### src/rtl/dmem_lsu_pkg.sv
// Shared definitions for the data-memory load/store unit: op encodings,
// FSM state encoding and the illegal-op decode.
// Imported by dmem_align and dmem_lsu.
package dmem_lsu_pkg;

   // Request op encodings (stores look at the size field [1:0] only)
   localparam logic [2:0] OP_B  = 3'b000;
   localparam logic [2:0] OP_H  = 3'b001;
   localparam logic [2:0] OP_W  = 3'b010;
   localparam logic [2:0] OP_BU = 3'b100;
   localparam logic [2:0] OP_HU = 3'b101;

   // Size field op[1:0]
   localparam logic [1:0] SZ_B = 2'b00;
   localparam logic [1:0] SZ_H = 2'b01;
   localparam logic [1:0] SZ_W = 2'b10;

   typedef enum logic [2:0] {
      ST_IDLE = 3'd0,
      ST_RD   = 3'd1,
      ST_RDW  = 3'd2,
      ST_WR   = 3'd3,
      ST_RSP  = 3'd4
   } state_e;

   // 011, 110 and 111 have no meaning for loads or stores
   function automatic logic op_illegal(input logic [2:0] op);
      return (op == 3'b011) || (op[2:1] == 2'b11);
   endfunction

endpackage

### src/rtl/barrelsft32.sv
// Purpose: 32-bit combinational barrel shifter, left / logical right / arithmetic right.
// Latency: 0 cycles (pure combinational).
// Backpressure: none; no handshake.
// Ports: i_din data, i_shamt shift amount, i_left 1=shift left,
//        i_arith 1=sign fill on right shift, o_dout result.
module barrelsft32 (
   input  logic [31:0] i_din,
   input  logic [4:0]  i_shamt,
   input  logic        i_left,
   input  logic        i_arith,
   output logic [31:0] o_dout
);

   logic        w_fill;
   logic [31:0] w_s0, w_s1, w_s2, w_s3, w_s4, w_s5;

   // A left shift is a right shift of the bit-reversed word, so one
   // right-shifting log ladder serves both directions.
   always_comb begin
      w_fill = i_arith & ~i_left & i_din[31];
      for (int i = 0; i < 32; i++) begin
         w_s0[i] = i_left ? i_din[31-i] : i_din[i];
      end
      w_s1 = i_shamt[0] ? {w_fill,        w_s0[31:1]}  : w_s0;
      w_s2 = i_shamt[1] ? {{2{w_fill}},   w_s1[31:2]}  : w_s1;
      w_s3 = i_shamt[2] ? {{4{w_fill}},   w_s2[31:4]}  : w_s2;
      w_s4 = i_shamt[3] ? {{8{w_fill}},   w_s3[31:8]}  : w_s3;
      w_s5 = i_shamt[4] ? {{16{w_fill}},  w_s4[31:16]} : w_s4;
      for (int i = 0; i < 32; i++) begin
         o_dout[i] = i_left ? w_s5[31-i] : w_s5[i];
      end
   end

endmodule

### src/rtl/dmem_align.sv
// Purpose: load-data alignment/extension and sub-word store merge.
// Latency: 0 cycles (pure combinational).
// Backpressure: none; no handshake.
// Ports: i_rdata RAM word, i_wdata LSB-aligned store data, i_off byte offset,
//        i_op request op, o_load_data extended load result, o_merged RMW word.
module dmem_align
   import dmem_lsu_pkg::*;
(
   input  logic [31:0] i_rdata,
   input  logic [31:0] i_wdata,
   input  logic [1:0]  i_off,
   input  logic [2:0]  i_op,
   output logic [31:0] o_load_data,
   output logic [31:0] o_merged
);

   logic        w_half;
   logic [1:0]  w_lsh_lanes;
   logic [4:0]  w_rsh;
   logic [4:0]  w_off_sh;
   logic [31:0] w_ld_l, w_ld_r, w_wd_sh, w_mask_base, w_mask;

   assign w_half      = (i_op[1:0] == SZ_H);
   // Push the wanted lane(s) to the top, then shift back down with the
   // chosen fill: left by 4-off-size lanes, right by 4-size lanes.
   assign w_lsh_lanes = w_half ? (2'd2 - i_off) : (2'd3 - i_off);
   assign w_rsh       = w_half ? 5'd16 : 5'd24;
   assign w_off_sh    = {i_off, 3'b000};
   assign w_mask_base = w_half ? 32'h0000_FFFF : 32'h0000_00FF;

   barrelsft32 u_ld_left (
      .i_din(i_rdata), .i_shamt({w_lsh_lanes, 3'b000}),
      .i_left(1'b1), .i_arith(1'b0), .o_dout(w_ld_l)
   );

   barrelsft32 u_ld_right (
      .i_din(w_ld_l), .i_shamt(w_rsh),
      .i_left(1'b0), .i_arith(~i_op[2]), .o_dout(w_ld_r)
   );

   barrelsft32 u_wd_left (
      .i_din(i_wdata), .i_shamt(w_off_sh),
      .i_left(1'b1), .i_arith(1'b0), .o_dout(w_wd_sh)
   );

   barrelsft32 u_mask_left (
      .i_din(w_mask_base), .i_shamt(w_off_sh),
      .i_left(1'b1), .i_arith(1'b0), .o_dout(w_mask)
   );

   assign o_load_data = (i_op[1:0] == SZ_W) ? i_rdata : w_ld_r;
   assign o_merged    = (i_rdata & ~w_mask) | (w_wd_sh & w_mask);

endmodule

### src/rtl/dmem_lsu.sv
// Purpose: byte/half/word load-store unit in front of a word-wide synchronous RAM.
// Latency: accept edge to rsp_valid: error 1, SW 2, load 3, SB/SH 4 cycles.
// Backpressure: one request in flight; req_ready only in IDLE, rsp held until rsp_ready.
// Ports: req_* request (valid/ready), rsp_* response (valid/ready),
//        mem_* synchronous RAM port (read data valid the cycle after mem_re).
module dmem_lsu
   import dmem_lsu_pkg::*;
#(
   parameter int AW = 10
) (
   input  logic          clk,
   input  logic          rst_n,
   input  logic          req_valid,
   output logic          req_ready,
   input  logic          req_we,
   input  logic [2:0]    req_op,
   input  logic [31:0]   req_addr,
   input  logic [31:0]   req_wdata,
   output logic          rsp_valid,
   input  logic          rsp_ready,
   output logic [31:0]   rsp_rdata,
   output logic          rsp_err,
   output logic [AW-1:0] mem_addr,
   output logic          mem_re,
   output logic          mem_we,
   output logic [31:0]   mem_wdata,
   input  logic [31:0]   mem_rdata
);

   state_e        r_state, w_state_nxt;
   logic [AW+1:0] r_addr;
   logic [2:0]    r_op;
   logic          r_we;
   logic [31:0]   r_wdata, r_merge, r_rdata;
   logic          r_err;

   logic          w_misalign, w_range, w_req_err, w_req_sw;
   logic [31:0]   w_load_data, w_merged;

   assign w_misalign = ((req_op[1:0] == SZ_H) && req_addr[0]) ||
                       ((req_op[1:0] == SZ_W) && (req_addr[1:0] != 2'b00));
   assign w_range    = |req_addr[31:AW+2];
   assign w_req_err  = w_misalign | w_range | op_illegal(req_op);
   assign w_req_sw   = req_we && (req_op[1:0] == SZ_W);

   dmem_align u_align (
      .i_rdata     (mem_rdata),
      .i_wdata     (r_wdata),
      .i_off       (r_addr[1:0]),
      .i_op        (r_op),
      .o_load_data (w_load_data),
      .o_merged    (w_merged)
   );

   // RAM strobes come from state only, so a reset mid-RMW kills mem_we at once.
   always_comb begin
      w_state_nxt = r_state;
      req_ready   = 1'b0;
      rsp_valid   = 1'b0;
      mem_re      = 1'b0;
      mem_we      = 1'b0;
      mem_wdata   = 32'h0;
      case (r_state)
         ST_IDLE: begin
            req_ready = 1'b1;
            if (req_valid) begin
               if (w_req_err)     w_state_nxt = ST_RSP;
               else if (w_req_sw) w_state_nxt = ST_WR;
               else               w_state_nxt = ST_RD;
            end
         end
         ST_RD: begin
            mem_re      = 1'b1;
            w_state_nxt = ST_RDW;
         end
         ST_RDW: begin
            w_state_nxt = r_we ? ST_WR : ST_RSP;
         end
         ST_WR: begin
            mem_we      = 1'b1;
            mem_wdata   = (r_op[1:0] == SZ_W) ? r_wdata : r_merge;
            w_state_nxt = ST_RSP;
         end
         ST_RSP: begin
            rsp_valid = 1'b1;
            if (rsp_ready) w_state_nxt = ST_IDLE;
         end
         default: w_state_nxt = ST_IDLE;
      endcase
   end

   assign mem_addr  = r_addr[AW+1:2];
   assign rsp_rdata = r_rdata;
   assign rsp_err   = r_err;

   always_ff @(posedge clk or negedge rst_n) begin
      if (!rst_n) begin
         r_state <= ST_IDLE;
         r_addr  <= '0;
         r_op    <= 3'b000;
         r_we    <= 1'b0;
         r_wdata <= 32'h0;
         r_merge <= 32'h0;
         r_rdata <= 32'h0;
         r_err   <= 1'b0;
      end else begin
         r_state <= w_state_nxt;
         case (r_state)
            ST_IDLE: begin
               if (req_valid) begin
                  r_addr  <= req_addr[AW+1:0];
                  r_op    <= req_op;
                  r_we    <= req_we;
                  r_wdata <= req_wdata;
                  r_err   <= w_req_err;
                  r_rdata <= 32'h0;
               end
            end
            ST_RDW: begin
               if (r_we) r_merge <= w_merged;
               else      r_rdata <= w_load_data;
            end
            default: ;
         endcase
      end
   end

endmodule

### config.mk
export PLATFORM = ihp-sg13g2
export DESIGN_NAME = dmem_lsu
export DESIGN_NICKNAME = d
export VERILOG_FILES = /design/src/rtl/dmem_lsu_pkg.sv /design/src/rtl/barrelsft32.sv /design/src/rtl/dmem_align.sv /design/src/rtl/dmem_lsu.sv
export SDC_FILE = /design/constraint.sdc
export NUM_CORES = 1
export LEC_CHECK = 0
export CAP_MARGIN = 20
export CORE_MARGIN = 20
export CORE_UTILIZATION = 43
export CTS_CLUSTER_SIZE = 5
export DETAILED_ROUTE_END_ITERATION = 16
export DONT_BUFFER_PORTS = 1
export PLACE_DENSITY = 0.55
export REMOVE_ABC_BUFFERS = 1
export SLEW_MARGIN = 0
export SYNTH_ARGS = -nofsm -noshare
export SYNTH_HDL_FRONTEND = slang
export SYNTH_SLANG_ARGS = --single-unit
### constraint.sdc
create_clock -name clk -period 1.42 [get_ports clk]
set_input_delay 0 -clock clk [delete_from_list [all_inputs] [get_ports clk]]
set_output_delay 0 -clock clk [all_outputs]
set_load 0.05 [all_outputs]
==> flow_metrics.py, run 1 <==
metrics = {
    "layout": {
        "finish.instance_area_um2": 16200,
        "area_growth_syn_to_layout_pct": 30.9,
        "num_antenna_cells": 0,
        "nets": 1082,
        "mostFrequentLayoutCells": "nand2_1 (136), dfrbpq_1 (113), mux2_1 (89), a21oi_1 (88), dlygate4sd3_1 (88)",
        "layout_commonest_cell": "nand2_1",
        "drive_above_1_share_pct": 14.0,
    },
    "timing": {
        "slew_headroom_pct": 88.3,
        "worst_slack_ps": 75.4,
        "setup_viol": 0,
        "finalMaxSlewViolations": 0,
        "holdWs_ps": -258,
        "clock_skew_ps": 6.02,
        "fmax_mhz": 744,
        "worst_pin_slew_ps": 294,
        "min_period_over_period_pct": 94.7,
        "hold_viol": 116,
        "grt_setup_unrepaired": "no",
        "drv_fanout": 1,
        "period_needed_ps": 1340,
    },
    "setup_path": {
        "cp-endpoint": "r_state[1]",
        "critPathMaxFanout": 4,
        "arrival_ps": 1590,
        "reg2reg_to": "r_state[2]",
        "crit_path_end_kind": "flop",
        "required_ps": 1660,
        "startpoint": "req_op[1]",
        "r2r_start": "r_state[1]",
        "worst_setup_path_start_kind": "primary input",
        "worstRegToRegCells": 6,
        "ff2ff_setup_slack_ps": 110,
        "crit_type": "in2reg",
    },
    "synthesis": {
        "synth-seq-cells": 116,
        "synth_area_um2": 12300,
        "avgSynthCellArea_um2": 16.1,
        "yosysUniqueCellTypes": 32,
        "muxShareOfSynthArea_pct": 13.4,
        "synthSimpleGateAreaFrac_pct": 19.5,
        "synthXorXnorAreaFrac_pct": 0,
        "synthCells": 769,
        "synth_compound_area_share_pct": 14.7,
        "synth_comb_area_leader": "simple AND/OR/NAND/NOR gates",
        "yosysWarnings": 1,
        "synth.yosys.seq_area_share_pct": 46.0,
    },
    "clocking": {
        "postCtsHoldBufs": 88,
        "numCtsBuffers": 49,
        "h-tree-depth": 5,
        "cts-root-buf": "buf_8",
        "clkTransAtPathRegs_ps": 20,
        "clock_sinks": 116,
        "clock_path_buffers": 3,
        "insertion_delay_ps": 370,
        "cts_tree": "built",
    },
    "route": {
        "dr_wl_metal3_mm": 16.3,
        "wl_mm": 34.5,
        "wl_metal4_mm": 1.40,
        "drt_iter0_drc": 391,
        "num_vias": 6647,
        "metal2_length_mm": 16.7,
        "drt-pass1-iter-count": 5,
        "ant_nets": 0,
        "drc_errors": 0,
        "via_per_inst": 6.73,
        "drt-wirelength-per-cell_um": 34.9,
    },
    "die": {
        "tap_cells": 0,
        "fp.dieH_um": 209,
        "num_rows": 44,
        "io_pins": 183,
        "die_area_um2": 43900,
        "die_w_um": 209,
        "initial_core_util_pct": 43.9,
        "coreArea_um2": 28100,
    },
    "grt": {
        "grt_usage_pct": 10.4,
        "metal2_usage_pct": 24.6,
        "overflow": 0,
        "grtUsagemetal4_pct": 0.201,
        "grt_pass1_wl_mm": 51.3,
        "top_usage_layer": "Metal2",
        "grt_pass1_vias": 6670,
        "grt_use_metal3_pct": 17.5,
        "antenna_found_initial": 0,
        "grt_max_degree": 117,
    },
    "power_and_ir_drop": {
        "switching_power_mw": 4.41,
        "p_seq_share_pct": 39.4,
        "combPwrFrac_pct": 29.5,
        "p_int_mw": 10.7,
        "ir_drop_mv": 16.8,
        "leakage_nw": 894,
        "p_clk_share_pct": 31.1,
        "powerDensity_nw_per_um2": 938,
        "p_sw_share_pct": 29.1,
    },
    "placed_design": {
        "dpl_worst_slack_ps": 21.5,
        "place_area_um2": 13000,
        "hpwl_mm": 24.9,
        "place.gp.congestion": 0.599,
        "io_buffers": 0,
    },
    "job": {
        "drv_cap": 0,
    },
    "status": {
        "violations": "hold timing, fanout limit",
        "status": "finished with violations",
    },
    "hold_path": {
        "holdCritPathClass": "in2async",
    },
}
cells in the mapped netlist, drive strengths merged:
master,instances,area [um^2]
a22oi,39,423
buf,78,758
o21ai,49,445
nor2b,16,149
nand3b,1,12.7
and2,8,72.6
nor3,13,125
nor4,6,65.3
a21oi,90,822
nand3,24,218
or2,6,54.4
mux4,1,38.1
nand2,147,1100
a221oi,8,116
dfrbpq,116,5680
nor2,37,276
mux2,89,1610
a21o,1,12.7
inv,6,32.7
nand2b,28,259
and3,1,12.7
nand4,5,54.4
power groups by stage:
stage          logic (mW)  registers, mW  clock network [mW]
5_1_grt              4.88           6.06                4.92
3_3_place_gp         4.00           5.98                   0
3_5_place_dp         4.10           6.01                   0
2_1_floorplan        2.79           6.01                   0
6_report             4.48           5.97                4.71
4_1_cts              4.38           5.97                4.73
how the worst min path moves through the flow:
stage                      start     endpoint  slack, ps  cells after the start
after global routing       rst_n  r_wdata[16]       -250                      0
after global placement    req_we   r_state[1]        120                      2
after detailed placement  req_we   r_state[1]        120                      2
final                      rst_n  r_wdata[16]       -260                      0
after CTS                  rst_n  r_wdata[16]       -220                      0
after floorplan            rst_n    r_addr[0]        100                      0
sequential cells by signal, summed over array words and instances (netlist names):
signal,count
r_addr,12
r_merge,32
r_op,3
r_state,3
r_wdata,32
r_we,1
rsp_err,1
rsp_rdata,32
routing by layer:
layer	up-vias	share of wire [%]
Metal5	-	0.096
Metal1	3196	-
Metal2	3195	49
Metal4	8	4.0
Metal3	248	47
worst max-delay path: stages:
cell           delay, ps
dlygate4sd3_1        420
o21ai_1              140
nand4_1              140
nor3_1               220
dlygate4sd3_1        470
nand4_1              120
a21oi_1               90
metrics by stage:
step | util, % | cells | total power [mW] | setup TNS (ps)
after detailed placement | 46.3 | 834 | 10.1 | 0
after CTS | 57.2 | 985 | 15.1 | 0
after floorplan | - | 691 | 8.80 | -86670
after global placement | 46.3 | 834 | 9.98 | 0
after global routing | 57.5 | 988 | 15.9 | 0
final | 57.5 | 988 | 15.2 | 0
layout make-up:
class / count / area, um^2
clock buffer: 49 / 1500
fill: 1469 / 11900
inverter: 6 / 32.7
clock inverter: 12 / 65.3
sequential: 116 / 5690
timing repair buffer: 236 / 2980
multi-input combinational: 569 / 5890
timing repair:
item                       4_1_cts  5_1_grt
setup buffers                    2        3
hold endpoints to repair       232      116
gates resized for setup         13       14
cloned                           0        0
setup endpoints to repair       32       65
pin swaps                        0        2
cell families after synthesis:
kind of cell | after synthesis
AOI/OAI and AO/OA | 187
and+or+nand+nor | 292
DFF | 116
muxes | 90
buffers and inverters | 84
No activity file was read; power rests on OpenSTA's default activity.
==> run 2, diff against run 1 <==
- PLACE_DENSITY: 0.55 -> 0.53
- SYNTH_HIERARCHICAL: unset -> 1
- clock period: 1.42 -> 1.53 ns (I/O delays scaled with it)
==> flow_metrics.py, run 2 <==
metrics = {
    "die": {
        "num_rows": 78,
        "coreArea_um2": 87700,
        "fp.dieH_um": 338,
        "initial_core_util_pct": 43.6,
        "io_pins": 183,
        "die_w_um": 338,
        "tap_cells": 0,
        "die_area_um2": 114000,
    },
    "layout": {
        "area_growth_syn_to_layout_pct": 19.2,
        "drive_above_1_share_pct": 12.4,
        "mostFrequentLayoutCells": "buf_1 (520), mux2_1 (391), nand2_1 (278), nor2_1 (224), o21ai_1 (206)",
        "n_fill_cell": 5176,
        "nets": 3516,
        "layout.cells.non_filler": 3432,
        "layout_commonest_cell": "buf_1",
    },
    "power_and_ir_drop": {
        "leakage_nw": 2920,
        "p_total_mw": 23.3,
        "powerDensity_nw_per_um2": 511,
        "ir_drop_mv": 17.4,
    },
    "timing": {
        "worst_slack_ps": -977,
        "grt_setup_unrepaired": "yes",
        "fmax_mhz": 399,
        "hold_viol": 96,
        "clock_skew_ps": 12.3,
        "finalMaxSlewViolations": 0,
        "min_period_over_period_pct": 164,
        "drv_fanout": 1,
        "holdWs_ps": -127,
        "worst_pin_slew_ps": 633,
        "period_needed_ps": 2510,
        "slew_headroom_pct": 74.8,
        "setup_viol": 56,
    },
    "synthesis": {
        "avgSynthCellArea_um2": 14.0,
        "synth_most_common_cell": "mux2_1",
        "synthCells": 2737,
        "ys_top_cells_by_area": "mux2_1 (19%), dfrbpq_1 (15%), mux4_1 (10%)",
        "ys_top_cells_by_count": "mux2_1 (407), nand2_1 (290), nor2_1 (247), o21ai_1 (206), a21oi_1 (153)",
        "dominantRegCellSynth": "dfrbpq_1",
        "yosys.area.top_type": "mux2_1",
        "synth_top_area_share_pct": 19.3,
        "synth.yosys.seq_area_share_pct": 14.9,
        "synth-seq-cells": 116,
        "yosysWarnings": 8,
        "synth_area_um2": 38200,
        "yosysUniqueCellTypes": 44,
    },
    "grt": {
        "grt_usage_pct": 13.7,
        "antenna_found_initial": 0,
        "overflow": 0,
        "grt_pass1_wl_mm": 179,
        "grt_pass1_vias": 22733,
        "grt_max_degree": 91,
    },
    "setup_path": {
        "critPathMaxFanout": 8,
        "arrival_ps": 2670,
        "ff2ff_setup_slack_ps": -980,
        "crit_path_end_kind": "flop",
        "r2r_start": "r_op[1]",
        "crit_type": "reg2reg",
        "required_ps": 1690,
        "reg2reg_to": "rsp_rdata[10]",
        "worstRegToRegCells": 23,
        "worst_setup_path_start_kind": "flop",
    },
    "clocking": {
        "h-tree-depth": 5,
        "clkTransAtPathRegs_ps": 20,
        "numCtsBuffers": 49,
        "clock_sinks": 116,
        "cts_tree": "built",
        "clock_path_buffers": 3,
        "cts-root-buf": "buf_16",
        "insertion_delay_ps": 290,
    },
    "hold_path": {
        "holdCritPathClass": "in2async",
    },
    "route": {
        "via_per_inst": 7.01,
        "drt_iter0_drc": 2054,
        "drc_errors": 0,
        "top_layer": "Metal5",
        "drt-wirelength-per-cell_um": 36.6,
        "drt-pass1-iter-count": 5,
        "num_vias": 24045,
        "metal2_length_mm": 56.4,
        "ant_nets": 0,
        "wl_mm": 126,
        "wl_metal4_mm": 9.95,
        "dr_wl_metal3_mm": 58.7,
    },
    "placed_design": {
        "hpwl_mm": 93.3,
        "placed_cells": 3129,
        "io_buffers": 0,
        "place.gp.congestion": 0.581,
    },
    "job": {
        "drv_cap": 0,
    },
    "status": {
        "status": "finished with violations",
        "violations": "hold timing, fanout limit, setup timing",
    },
}
==> run 2: changes by cell type after synthesis, moves of 50 or more <==
cell      before  now
o21ai_1       49  206
a21oi_1       89  153
mux2_1        89  407
nor3_1        12   68
inv_1          6   71
a22oi_1       39  105
nor2_1        35  247
nand3_1       24  148
buf_8          3   74
nand2b_1      27  120
mux2_2         0   50
mux4_1         1  100
nand2_1      137  290
buf_1         43   97
==> run 2: what timing repair did <==
action	in CTS	in global routing
hold endpoints to repair	128	8
pin swaps	102	75
gates cloned	0	0
setup buffers	83	75
hold buffers	89	6
resized for setup	142	101
setup endpoints to repair	78	84
==> run 2: power by group <==
part	internal, mW	switching (mW)
clock network	4.65	1.64
logic	5.73	6.57
registers	4.45	0.205
total	14.8	8.42
==> run 2: layout make-up <==
| type | instances | area [um^2] | share of cell area, % |
|---|---|---|---|
| antenna | 10 | 54.4 | 0.120 |
| inverter | 83 | 532 | 1.17 |
| clock buffer | 49 | 2220 | 4.88 |
| tie | 150 | 1090 | 2.39 |
| multi-input combinational | 2270 | 28400 | 62.4 |
| timing repair buffer | 742 | 7480 | 16.4 |
| sequential | 116 | 5690 | 12.5 |
| clock inverter | 12 | 65.3 | 0.143 |
==> run 2: per-layer routing <==
layer	vias up	GRT usage, %
Metal3	1298	23.2
Metal5	-	0.0783
Metal2	11448	31.7
Metal4	31	0.729
Metal1	11268	-
==> run 2: worst max-delay path by stage <==
stage,from,endpoint,slack (ps),cells past startpoint
6_report,r_op[1],rsp_rdata[10],-980,23
5_1_grt,r_op[1],rsp_rdata[10],-1130,23
4_1_cts,r_op[1],rsp_rdata[10],-830,23
3_5_place_dp,r_op[0],rsp_rdata[10],-1100,19
3_3_place_gp,r_op[1],rsp_rdata[10],-1080,19
2_1_floorplan,r_op[1],rsp_rdata[3],-2550,19
==> run 2: critical path: stages, from the launching register on <==
cell,delay (ps)
dfrbpq_2,180
nand2b_1,110
inv_2,50
xnor2_1,150
buf_8,140
buf_8,80
inv_8,30
buf_16,70
nor2_2,80
buf_1,80
buf_1,60
and3_1,120
nor4_2,50
a21oi_2,90
nand2b_1,90
nand3_1,90
nand4_1,200
a22oi_1,190
nor2_2,80
nor3_2,90
a21o_1,110
mux2_1,130
inv_2,30
o21ai_1,70
==> run 2: logic make-up (layout without fill, tap and decap cells) <==
kind of cell / count (synthesis) / after routing / share of synthesized area [%]
other: 2 / 160 / 0.0380
AND/OR/NAND/NOR: 1142 / 1142 / 25.9
multiplexers: 557 / 557 / 31.9
XOR/XNOR: 6 / 6 / 0.228
flip-flops: 116 / 116 / 14.9
AO/OA/AOI/OAI: 565 / 565 / 15.1
buffers and inverters: 349 / 886 / 12.0
==> run 2: stage by stage <==
stage	setup TNS, ps	util [%]	instance area [um^2]	worst slack [ps]
after global placement	-39710	44.9	39400	-1080
after CTS	-37620	50.7	44500	-831
after detailed placement	-41410	44.9	39400	-1100
final	-35550	51.9	45500	-977
after floorplan	-111520	-	35200	-2550
after global routing	-43260	51.8	45500	-1130
